<file path="src/rtl/pipeline_stall_controller_pkg.sv">
// Shared state encoding and default sizing for the pipeline freeze/flush sequencer.
package pipeline_stall_controller_pkg;

  typedef enum logic [1:0] {
    ST_RUN      = 2'd0,
    ST_MEM_WAIT = 2'd1,
    ST_ERROR    = 2'd2
  } state_e;

  localparam int MEM_TIMEOUT_DEF = 64;
  localparam int CNT_W_DEF       = 16;

endpackage

</file>
<file path="src/rtl/pipeline_stall_controller_sat_counter.sv">
// Saturating up-counter used for the pipeline performance statistics.
module sat_counter #(
  parameter int W = 16
) (
  input  logic         clk,
  input  logic         rst,
  input  logic         inc,
  output logic [W-1:0] count
);

  logic [W-1:0] count_q;

  // NOTE: sequential state is written only with non-blocking assignments so every
  // flop samples the pre-edge values, independent of process ordering.
  always_ff @(posedge clk) begin
    if (rst) begin
      count_q <= '0;
    end else if (inc && (count_q != '1)) begin
      count_q <= count_q + 1'b1;
    end
  end

  assign count = count_q;

endmodule

</file>
<file path="src/rtl/pipeline_stall_controller.sv">
// Freeze/flush sequencer for the 5-stage pipeline: memory stall, branch flush,
// load-use bubble, memory timeout detection and saturating statistics.
module pipeline_stall_controller
  import pipeline_stall_controller_pkg::*;
#(
  parameter int MEM_TIMEOUT = MEM_TIMEOUT_DEF,
  parameter int CNT_W       = CNT_W_DEF
) (
  input  logic             clk,
  input  logic             rst,
  input  logic             hazard,
  input  logic             branch_taken,
  input  logic             mem_req,
  input  logic             mem_ready,
  output logic             freeze_if,
  output logic             freeze_id,
  output logic             freeze_exe,
  output logic             flush_if_id,
  output logic             flush_id_exe,
  output logic             bubble_wb,
  output logic             mem_error,
  output logic [CNT_W-1:0] stall_cnt,
  output logic [CNT_W-1:0] memwait_cnt,
  output logic [CNT_W-1:0] flush_cnt
);

  localparam int            TW       = $clog2(MEM_TIMEOUT);
  localparam logic [TW-1:0] TMO_LAST = TW'(MEM_TIMEOUT - 1);

  state_e        state_q, state_d;
  logic [TW-1:0] tcnt_q, tcnt_d;
  logic          mem_stall;
  logic          mem_freeze_act;
  logic          branch_act;
  logic          hazard_act;

  assign mem_stall = (mem_req && !mem_ready) ||
                     ((state_q == ST_MEM_WAIT) && !mem_ready);

  always_ff @(posedge clk) begin
    if (rst) begin
      state_q <= ST_RUN;
      tcnt_q  <= '0;
    end else begin
      state_q <= state_d;
      tcnt_q  <= tcnt_d;
    end
  end

  // NOTE: every signal driven here gets a default first, so no path through the
  // priority chain can leave one unassigned and infer a latch.
  always_comb begin
    state_d        = state_q;
    tcnt_d         = '0;
    freeze_if      = 1'b0;
    freeze_id      = 1'b0;
    freeze_exe     = 1'b0;
    flush_if_id    = 1'b0;
    flush_id_exe   = 1'b0;
    bubble_wb      = 1'b0;
    mem_freeze_act = 1'b0;
    branch_act     = 1'b0;
    hazard_act     = 1'b0;

    if ((state_q == ST_ERROR) || mem_stall) begin
      freeze_if      = 1'b1;
      freeze_id      = 1'b1;
      freeze_exe     = 1'b1;
      bubble_wb      = 1'b1;
      mem_freeze_act = 1'b1;
    end else if (branch_taken) begin
      // The hazarding instruction is squashed by the flush, so hazard is moot.
      flush_if_id  = 1'b1;
      flush_id_exe = 1'b1;
      branch_act   = 1'b1;
    end else if (hazard) begin
      freeze_if    = 1'b1;
      flush_id_exe = 1'b1;
      hazard_act   = 1'b1;
    end

    case (state_q)
      ST_RUN: begin
        if (mem_stall) state_d = ST_MEM_WAIT;
      end
      ST_MEM_WAIT: begin
        // A completion arriving on the limit cycle still wins over the timeout.
        if (mem_ready) begin
          state_d = ST_RUN;
        end else if (tcnt_q == TMO_LAST) begin
          state_d = ST_ERROR;
        end else begin
          tcnt_d = tcnt_q + 1'b1;
        end
      end
      ST_ERROR: state_d = ST_ERROR;
      default:  state_d = ST_RUN;
    endcase
  end

  assign mem_error = (state_q == ST_ERROR);

  sat_counter #(.W(CNT_W)) u_stall_cnt (
    .clk   (clk),
    .rst   (rst),
    .inc   (hazard_act),
    .count (stall_cnt)
  );

  sat_counter #(.W(CNT_W)) u_memwait_cnt (
    .clk   (clk),
    .rst   (rst),
    .inc   (mem_freeze_act),
    .count (memwait_cnt)
  );

  sat_counter #(.W(CNT_W)) u_flush_cnt (
    .clk   (clk),
    .rst   (rst),
    .inc   (branch_act),
    .count (flush_cnt)
  );

endmodule

</file>
<file path="config.mk">
export PLATFORM = asap7
export DESIGN_NAME = pipeline_stall_controller
export DESIGN_NICKNAME = d
export VERILOG_FILES = /design/src/rtl/pipeline_stall_controller_pkg.sv /design/src/rtl/pipeline_stall_controller_sat_counter.sv /design/src/rtl/pipeline_stall_controller.sv
export SDC_FILE = /design/constraint.sdc
export NUM_CORES = 1
export LEC_CHECK = 0
export ABC_AREA = 1
export BUFFER_PORTS_ARGS = -buffer_cell BUFx2_ASAP7_75t_R
export CAP_MARGIN = 30
export CORE_MARGIN = 2
export CORE_UTILIZATION = 44
export CORNER = TC
export DETAILED_ROUTE_END_ITERATION = 8
export GPL_TIMING_DRIVEN = 0
export PLACE_DENSITY = 0.65
export SLEW_MARGIN = 15
export SYNTH_ARGS = -nofsm -noshare
export SYNTH_HDL_FRONTEND = slang
export SYNTH_SLANG_ARGS = --single-unit
</file>
<file path="constraint.sdc">
# times in ps, capacitances in fF
create_clock -name clk -period 670 [get_ports clk]
set_input_delay 134 -clock clk [delete_from_list [all_inputs] [get_ports clk]]
set_output_delay 134 -clock clk [all_outputs]
set_load 1 [all_outputs]
</file>
==> flow_summary_export.csv, run 1 <==
group,metric,value,unit
setup_path,r2r_start,"u_flush_cnt.count[0]",
setup_path,cp_top_family,"buffers and inverters",
layout,final_common_cell,"NOR2x1",
routing,routed_wl,1070,um
clocking,cts_resized,0,
routing,drtIter0Drc,38,
clocking,cts_tree,"built",
clocking,clock-sinks,56,
setup_path,reg2reg_to,"u_flush_cnt.count[0]",
setup_path,crit_path_cell_trace,"BUFx2, NOR2x1, AOI211x1, BUFx3, NAND2x2, INVx1, AO21x1, BUFx2",
setup_path,worst-path-buf-inv,4,
layout,nNetsFinal,534,
synthesis,syn-mean-instance-area,0.119,um2
setup_path,cp.depth,8,
setup_path,worstSetupStartpoint,"mem_ready",
setup_path,cp_data_arrival_time,340,ps
clocking,clock_latency,60,ps
layout,area.growth.synth_to_final,13.4,%
layout,final_cell_mix,"NOR2x1, BUFx2, INVx1",
hold_path,hp-class,"flop to flop",
clocking,cts_buffer_depth,2,
clocking,post-cts-setup-buffers,0,
routing,first_pass_iters,2,
clocking,clk_pin_slew_worst_paths,31,ps
sta,rsz0062_at_grt,"no",
setup_path,r2r_cells,8,
floorplan,pin_count,61,
layout,regArea,16.3,um2
layout,drive_above_1_share,0.269,
pwr,p_leak,53.9,nW
routing,wl_m3,511,um
setup_path,cp_slowest_cell,"BUFx3",
sta,slew_headroom,0.665,
setup_path,critPathLaunchType,"input port",
sta,max_freq,2110,MHz
placement,gp_congestion,0.533,
floorplan,die_w,15.2,um
setup_path,path_class,"input port to primary output",
grt,grt_max_degree,16,
status,status,"complete, no violations",
grt,grt_pass1_vias,3586,
synthesis,yosysUniqueCellTypes,26,
pwr,powerDensity,3060,nW/um2
routing,avgRoutedWirePerCell,1.76,um
clocking,cts_inserted_buffers,5,
layout,nFillCells,704,
floorplan,num_rows,40,
placement,dp.final_hpwl,860,um
sta,drv_slew,0,
placement,dp_cells,601,
synthesis,syn-num-nets,468,
sta,period_minus_slack,474,ps
sta,max_slew.worst_pin.slew,107,ps
floorplan,fp.coreArea,120,um2
sta,hold_viol_final,0,
sta,fin_worst_skew,3.88,ps
synthesis,yosys_warnings,1,
setup_path,critPathMaxFanout,10,
grt,grt_first_pass_wirelength,1730,um
layout,layout.cells.non_filler,608,
routing,wl_m4,93,um
routing,drc,0,
clocking,cts_hold_buf,0,
setup_path,cp-endpoint,"flush_id_exe",
clocking,cts-root-buf,"BUFx4",
grt,globalRouteOverflowTotal,0,
setup_path,end_kind,"primary output",
sta,finalSetupViolations,0,
routing,via_count,3708,
pwr,peakVddDrop,0.00185,V
setup_path,cp.required,536,ps
run,drv_cap,0,
layout,antennaDiodeCount,0,
floorplan,die_h,15.2,um
routing,drtAntennaViolNets,0,
synthesis,synth_seq_cells,56,
layout,multi_input_area,34.3,um2
floorplan,die_area,231,um2
synthesis,synth-seq-area-share,0.296,
grt,grt_util_all_layers,0.0578,
synthesis,syn_inst,462,
synthesis,syn_area,55.1,um2
sta,fin_tns_setup,0,ps
setup_path,crit_top_cell,"BUFx2",
sta,period_share,0.707,
floorplan,start_util,0.459,
clocking,htree_levels,2,
routing,m2_length,438,um
routing,via_per_inst,6.10,
setup_path,critPathMaxStageDelay,44,ps
placement,port_buffers,59,
setup_path,r2r_slack,364,ps
-- report_power, final --
group	total (mW)	internal [mW]	switching, mW	leakage [nW]
logic	0.0347	0.0139	0.0208	40.7
clock network	0.0505	0.0191	0.0314	0.870
registers	0.106	0.102	0.00373	12.4
-- state kept, by name, summed over array words and instances (netlist names) --
| register | count |
|---|---|
| state_q | 2 |
| tcnt_q | 6 |
| u_flush_cnt.count | 16 |
| u_memwait_cnt.count | 16 |
| u_stall_cnt.count | 16 |
-- stage by stage --
step / hold WS, ps / worst slack (ps) / instance area, um2 / total power, mW / util
2_1_floorplan: 52.0 / 258 / 55.1 / 0.137 / -
3_3_place_gp: 53.6 / 195 / 61.8 / 0.145 / 0.514
3_5_place_dp: 54.2 / 196 / 61.8 / 0.146 / 0.514
4_1_cts: 54.5 / 194 / 62.5 / 0.193 / 0.520
5_1_grt: 57.1 / 187 / 62.5 / 0.198 / 0.520
6_report: 54.1 / 196 / 62.5 / 0.191 / 0.520
-- final cells by class --
type	count	area share
repair buffers	59	0.0688
multi-input cells	323	0.548
flip-flops and latches	56	0.261
inverters	67	0.0476
well taps	80	0.0373
plain buffers	16	0.0250
clock buffers	7	0.0119
-- worst register-to-register path, stage by stage, from the launching register on --
cell and delay [ps]:
DFFHQNx1 77, NOR2x2 30, NAND2x2 29, NOR2x1 32
AND2x4 39, NOR2x2 29, BUFx6f 33, NAND2x1 14
AOI21x1 13
-- synth_stat cells --
cell      number  area share
NOR2x1        89        0.14
INVx1         64       0.051
NAND2x1       61       0.097
DFFHQNx1      56        0.30
AOI21x1       43       0.091
OAI21x1       37       0.078
XOR2x2        28       0.081
AND2x2        15       0.024
AO21x1        11       0.017
NAND3x1       10       0.029
BUFx2          9       0.012
AND3x1         7       0.011
NOR2x2         7       0.019
BUFx3          4      0.0063
INVx2          3      0.0032
NAND2x2        3      0.0079
OR3x1          3      0.0048
AND2x4         2      0.0053
BUFx6f         2      0.0053
OR4x1          2      0.0037
AND4x1         1      0.0019
AOI211x1       1      0.0032
BUFx12f        1      0.0048
NOR3x1         1      0.0029
OA21x2         1      0.0019
OR2x2          1      0.0016
-- layer usage --
metal  global-route usage  share of wire
M7                      0              0
M6                      0              0
M5                 0.0131          0.028
M4                 0.0283          0.087
M3                  0.115           0.48
M2                  0.125           0.41
-- cell families after synthesis --
group                  Yosys count  synth area share
buffers and inverters           83            0.0822
AO/OA/AOI/OAI                   93             0.192
XOR/XNOR                        28            0.0814
flip-flops                      56             0.296
AND/OR/NAND/NOR                202             0.348
-- worst min-delay path by stage --
stage | from | to | slack (ps) | depth (start not counted)
global route | u_memwait_cnt.count[15] | u_memwait_cnt.count[15] | 57 | 1
detailed placement | u_memwait_cnt.count[15] | u_memwait_cnt.count[15] | 54 | 1
global placement | u_memwait_cnt.count[15] | u_memwait_cnt.count[15] | 54 | 1
floorplan | u_memwait_cnt.count[15] | u_memwait_cnt.count[15] | 52 | 1
CTS | u_memwait_cnt.count[15] | u_memwait_cnt.count[15] | 54 | 1
finish | u_memwait_cnt.count[15] | u_memwait_cnt.count[15] | 54 | 1
Power figures use the tool's default switching activity.
==> run 2, diff against run 1 <==
- ABC_AREA: 1 -> 0
- PLACE_DENSITY: 0.65 -> 0.66
- clock period: 670 -> 471 ps (I/O delays scaled with it)
==> run 2 against run 1 <==
Effect of this change:
- critical path depth fell by 2
- worst setup slack got worse by 120 ps
- via count fell by 22%
- hold slack improved by 2.2 ps
- design area fell by 25%
- synthesized cell count fell by 31%
==> flow_summary_export.csv, run 2 <==
group,metric,value,unit
status,status,"complete, no violations",
sta,max_slew.worst_pin.slew,65.3,ps
clocking,post-cts-setup-buffers,0,
layout,post-route-util,0.540,
clocking,cts_hold_buf,0,
placement,port_buffers,59,
layout,area.growth.synth_to_final,17.3,%
grt,grt_first_pass_wirelength,1310,um
sta,hold_ws,56.4,ps
grt,grt_pass1_vias,2716,
clocking,cts_inserted_buffers,5,
synthesis,yosysTopAreaCellShare,0.409,
clocking,htree_levels,2,
sta,finalSetupViolations,0,
sta,hold_viol_final,0,
synthesis,syn-num-nets,324,
sta,drv_slew,0,
clocking,clock_latency,60,ps
floorplan,die_h,13.5,um
setup_path,critPathMaxFanout,7,
sta,fin_worst_skew,7.38,ps
floorplan,fp.coreArea,86.8,um2
clocking,cts_buffer_depth,2,
pwr,peakVddDrop,0.00141,V
setup_path,worst-path-buf-inv,4,
clocking,cts-root-buf,"BUFx2",
grt,grt_util_all_layers,0.0542,
clocking,clock-sinks,56,
setup_path,end_kind,"primary output",
setup_path,critPathLaunchType,"flop",
synthesis,synthArstFlopShare,0,
hold_path,hp-class,"flop to flop",
setup_path,cp_slowest_cell,"DFFHQNx1",
setup_path,cp_top_family,"simple AND/OR/NAND/NOR gates",
grt,grt_max_degree,16,
clocking,cts_resized,0,
routing,avgRoutedWirePerCell,1.77,um
layout,nNetsFinal,390,
routing,via_per_inst,6.38,
setup_path,crit_path_cell_trace,"INVx1, OR3x1, AND2x2, INVx1, BUFx2, BUFx2",
floorplan,start_util,0.461,
pwr,p_leak,44.4,nW
routing,routed_wl,800,um
routing,via_count,2890,
synthesis,ys.flop_type,"DFFHQNx1",
run,drv_cap,0,
layout,final_cell_mix,"BUFx2, INVx1, DFFHQNx1",
synthesis,synth_area_leaders,"DFFHQNx1, AND3x1, INVx1",
routing,first_pass_iters,3,
routing,drtAntennaViolNets,0,
sta,rsz0062_at_grt,"no",
setup_path,critPathMaxStageDelay,69,ps
grt,globalRouteOverflowTotal,0,
synthesis,syn-mean-instance-area,0.126,um2
setup_path,path_class,"flop to primary output",
synthesis,synth_most_common_cell,"INVx1",
pwr,power,0.222,mW
placement,gp_congestion,0.541,
synthesis,yosysUniqueCellTypes,31,
routing,drtIter0Drc,67,
sta,period_minus_slack,394,ps
placement,dp.final_hpwl,628,um
sta,period_share,0.837,
synthesis,synth-seq-area-share,0.409,
layout,nFillCells,490,
clocking,clk_pin_slew_worst_paths,50,ps
sta,fin_tns_setup,0,ps
floorplan,pin_count,61,
synthesis,yosys_warnings,1,
floorplan,die_w,13.5,um
routing,drc,0,
synthesis,syn_area,40.0,um2
floorplan,num_rows,34,
layout,drive_above_1_share,0.358,
sta,slew_headroom,0.796,
pwr,powerDensity,4730,nW/um2
setup_path,cp_data_arrival_time,300,ps
layout,antennaDiodeCount,0,
synthesis,synth_commonest_cells,"INVx1, DFFHQNx1, AND3x1, OR3x1, AND2x2",
synthesis,synth_seq_cells,56,
clocking,cts_tree,"built",
synthesis,syn_inst,318,
layout,final_common_cell,"BUFx2",
floorplan,die_area,183,um2
sta,max_freq,2540,MHz
synthesis,synth_top_area_cell,"DFFHQNx1",
setup_path,cp.required,377,ps
## run 2: cell count changes after synthesis, moves of 16 or more
cell     before  now
AND3x1        7   29
AOI21x1      43    3
OAI21x1      37    7
NOR2x1       89   10
NAND2x1      61   16
XOR2x2       28    1
OR3x1         3   19
## run 2: worst register-to-register path: stages, from the launching register on
cell      delay [ps]
DFFHQNx1          77
OR4x1             52
OR5x1             56
AO21x2            37
OR5x1             56
XNOR2x1           17
AND2x4            21
## run 2: path summary, 6_finish.rpt
kind                           from                      end  slack [ps]  cells after the start
max                      state_q[1]                freeze_id          77                      6
min           u_flush_cnt.count[15]    u_flush_cnt.count[15]          56                      1
max reg2reg  u_memwait_cnt.count[0]  u_memwait_cnt.count[14]         147                      6
min reg2reg   u_flush_cnt.count[15]    u_flush_cnt.count[15]          56                      1
## run 2: kinds of logic after synthesis
logic type,count (synthesis),share of synthesized area
flops,56,0.409
compound gates,38,0.111
xor+xnor,17,0.0686
buf+inv,66,0.0788
simple gates,141,0.333
## run 2: stage by stage
step           cell area [um2]  cells  setup WS [ps]
2_1_floorplan             40.0    318            160
3_3_place_gp              46.2    445            121
3_5_place_dp              46.2    445            119
4_1_cts                   46.9    453           76.4
5_1_grt                   46.9    453           62.2
6_report                  46.9    453           76.7
## run 2: cell type report
cell class	count	area [um2]	share of cell area
Buffer	9	0.656	0.0140
Clock buffer	8	0.627	0.0134
Inverter	57	2.49	0.0532
Multi-Input combinational cell	196	20.5	0.437
Sequential cell	56	16.3	0.348
Tap cell	68	1.98	0.0423
Timing Repair Buffer	59	4.30	0.0918
## run 2: report_power, final
part           leakage (nW)  switching [mW]  total (mW)  internal, mW
logic                  31.5         0.00944      0.0170       0.00749
clock network         0.614          0.0432      0.0621        0.0189
registers              12.3         0.00172       0.143         0.141
total                  44.4          0.0543       0.222         0.167
## run 2: routing by layer
metal  part of all wire  vias to the layer above  routed length, um  track usage
M7                    0                        -                  0            0
M6                    0                        0                  0            0
M4                0.075                       33                 60       0.0214
M2                 0.44                     1539                353        0.128
M3                 0.45                      123                359        0.102
M1                    -                     1195                  -            -
M5                0.035                        0                 28       0.0132
==> run 3, diff against run 2 <==
- clock period: 471 -> 370 ps (I/O delays scaled with it)
==> run 3 against run 2 <==
Effect of this change:
- die area stayed put
- largest power group unchanged
- global-route usage hardly changed
- hold slack got worse by 17 ps
- critical endpoint unchanged
- sequential share of layout area fell by 0.097 points
- count of clock-buffer cells in the layout unchanged
- design area rose by 0.28%
- final cell count up 0.22%
- clock skew fell by 0.67 ps
- non-clock buffer count grew 1
- critical path type unchanged
- clock power rose by 28%
==> flow_summary_export.csv, run 3 (same netlist as run 2, synthesis figures left out) <==
group,metric,value,unit
status,status,"complete, no violations",
sta,drv_slew,0,
routing,via_per_inst,6.33,
clocking,clock_latency,60,ps
sta,max_slew.worst_pin.slew,65.9,ps
setup_path,cp.required,296,ps
sta,period_share,0.950,
sta,slew_headroom,0.794,
setup_path,critPathMaxFanout,7,
sta,finalSetupViolations,0,
setup_path,cp_data_arrival_time,278,ps
layout,antennaDiodeCount,0,
hold_path,hp-class,"input port to flop",
grt,grt_max_degree,16,
floorplan,start_util,0.461,
setup_path,end_kind,"primary output",
grt,grt_pass1_vias,2726,
pwr,powerDensity,6010,nW/um2
routing,drc,0,
sta,fin_worst_skew,6.71,ps
routing,drtAntennaViolNets,0,
clocking,cts_inserted_buffers,5,
floorplan,die_area,183,um2
floorplan,die_h,13.5,um
floorplan,die_w,13.5,um
setup_path,critPathLaunchType,"flop",
routing,avgRoutedWirePerCell,1.76,um
pwr,peakVddDrop,0.00182,V
clocking,cts-root-buf,"BUFx2",
placement,dp_cells,445,
placement,dp.final_hpwl,628,um
routing,top_layer,"M5",
layout,layout.cells.non_filler,454,
routing,via_count,2872,
setup_path,r2r_cells,6,
layout,final_cell_mix,"BUFx2, DFFHQNx1, INVx1",
layout,nNetsFinal,391,
placement,port_buffers,59,
layout,area.growth.synth_to_final,17.6,%
routing,drtIter0Drc,79,
layout,nFillCells,495,
sta,rsz0062_at_grt,"no",
clocking,cts_buffer_depth,2,
sta,fin_tns_setup,0,ps
grt,globalRouteOverflowTotal,0,
grt,grt_first_pass_wirelength,1320,um
layout,multi_input_area,20.5,um2
routing,wl_m4,64,um
sta,max_freq,2840,MHz
run,drv_cap,0,
clocking,clock-sinks,56,
sta,period_minus_slack,352,ps
clocking,cts_tree,"built",
setup_path,path_class,"flop to primary output",
grt,grt_util_all_layers,0.0543,
floorplan,num_rows,34,
hold_path,min_path_cells,2,
layout,drive_above_1_share,0.368,
routing,m2_length,350,um
routing,wl_m3,357,um
routing,first_pass_iters,3,
clocking,clk_pin_slew_worst_paths,50,ps
floorplan,pin_count,61,
layout,final_common_cell,"BUFx2",
pwr,p_leak,44.7,nW
layout,regArea,16.3,um2
clocking,htree_levels,2,
placement,gp_congestion,0.541,
clocking,cts_hold_buf,0,
sta,hold_viol_final,0,
floorplan,fp.coreArea,86.8,um2
routing,routed_wl,799,um
-- run 3: final timing paths --
| kind | startpoint | to | slack [ps] |
|---|---|---|---|
| min | rst | u_flush_cnt.count[15] | 40 |
| min reg2reg | u_flush_cnt.count[15] | u_flush_cnt.count[15] | 56 |
| max | state_q[1] | freeze_id | 18 |
| max reg2reg | u_memwait_cnt.count[0] | u_memwait_cnt.count[14] | 47 |
-- run 3: routing by layer --
metal,GRT usage,up-vias
M7,0,-
M6,0,0
M5,0.0132,0
M4,0.0214,33
M3,0.102,129
M2,0.128,1513
M1,-,1197
-- run 3: where the power goes --
group / internal, mW / leakage [nW] / switching [mW] / total (mW)
Combinational: 0.00958 / 31.9 / 0.0121 / 0.0217
Clock: 0.0241 / 0.614 / 0.0551 / 0.0792
Sequential: 0.179 / 12.3 / 0.00219 / 0.182
Total: 0.213 / 44.7 / 0.0693 / 0.282
-- run 3: final cells by class --
cell class,count,area share
Buffer,9,0.0140
Clock buffer,8,0.0133
Inverter,57,0.0537
Tap cell,68,0.0422
Sequential cell,56,0.347
Timing Repair Buffer,60,0.0934
Multi-Input combinational cell,196,0.436
-- run 3: metrics by stage --
stage	area [um2]	setup slack (ps)	utilization	total power, mW	hold slack [ps]
4_1_cts	47.0	1.13	0.541	0.284	39.9
2_1_floorplan	40.0	66.3	-	0.205	54.6
3_3_place_gp	46.2	44.6	0.533	0.212	57.1
3_5_place_dp	46.2	43.0	0.533	0.212	57.0
6_report	47.0	18.3	0.542	0.282	39.8
5_1_grt	47.0	4.95	0.542	0.292	36.7
-- run 3: critical path, cell delays in order, from the launching register on --
cell and delay [ps]:
DFFHQNx1 69, INVx2 16, OR3x2 47, AND2x2 32
INVx2 14, BUFx2 20, BUFx2 18
-- run 3: what timing repair did --
action | 4_1_cts | 5_1_grt
setup buffers | 1 | 0
setup endpoints to repair | 3 | 3
gates resized for setup | 0 | 3
gates cloned | 0 | 0
pin swaps | 0 | 1
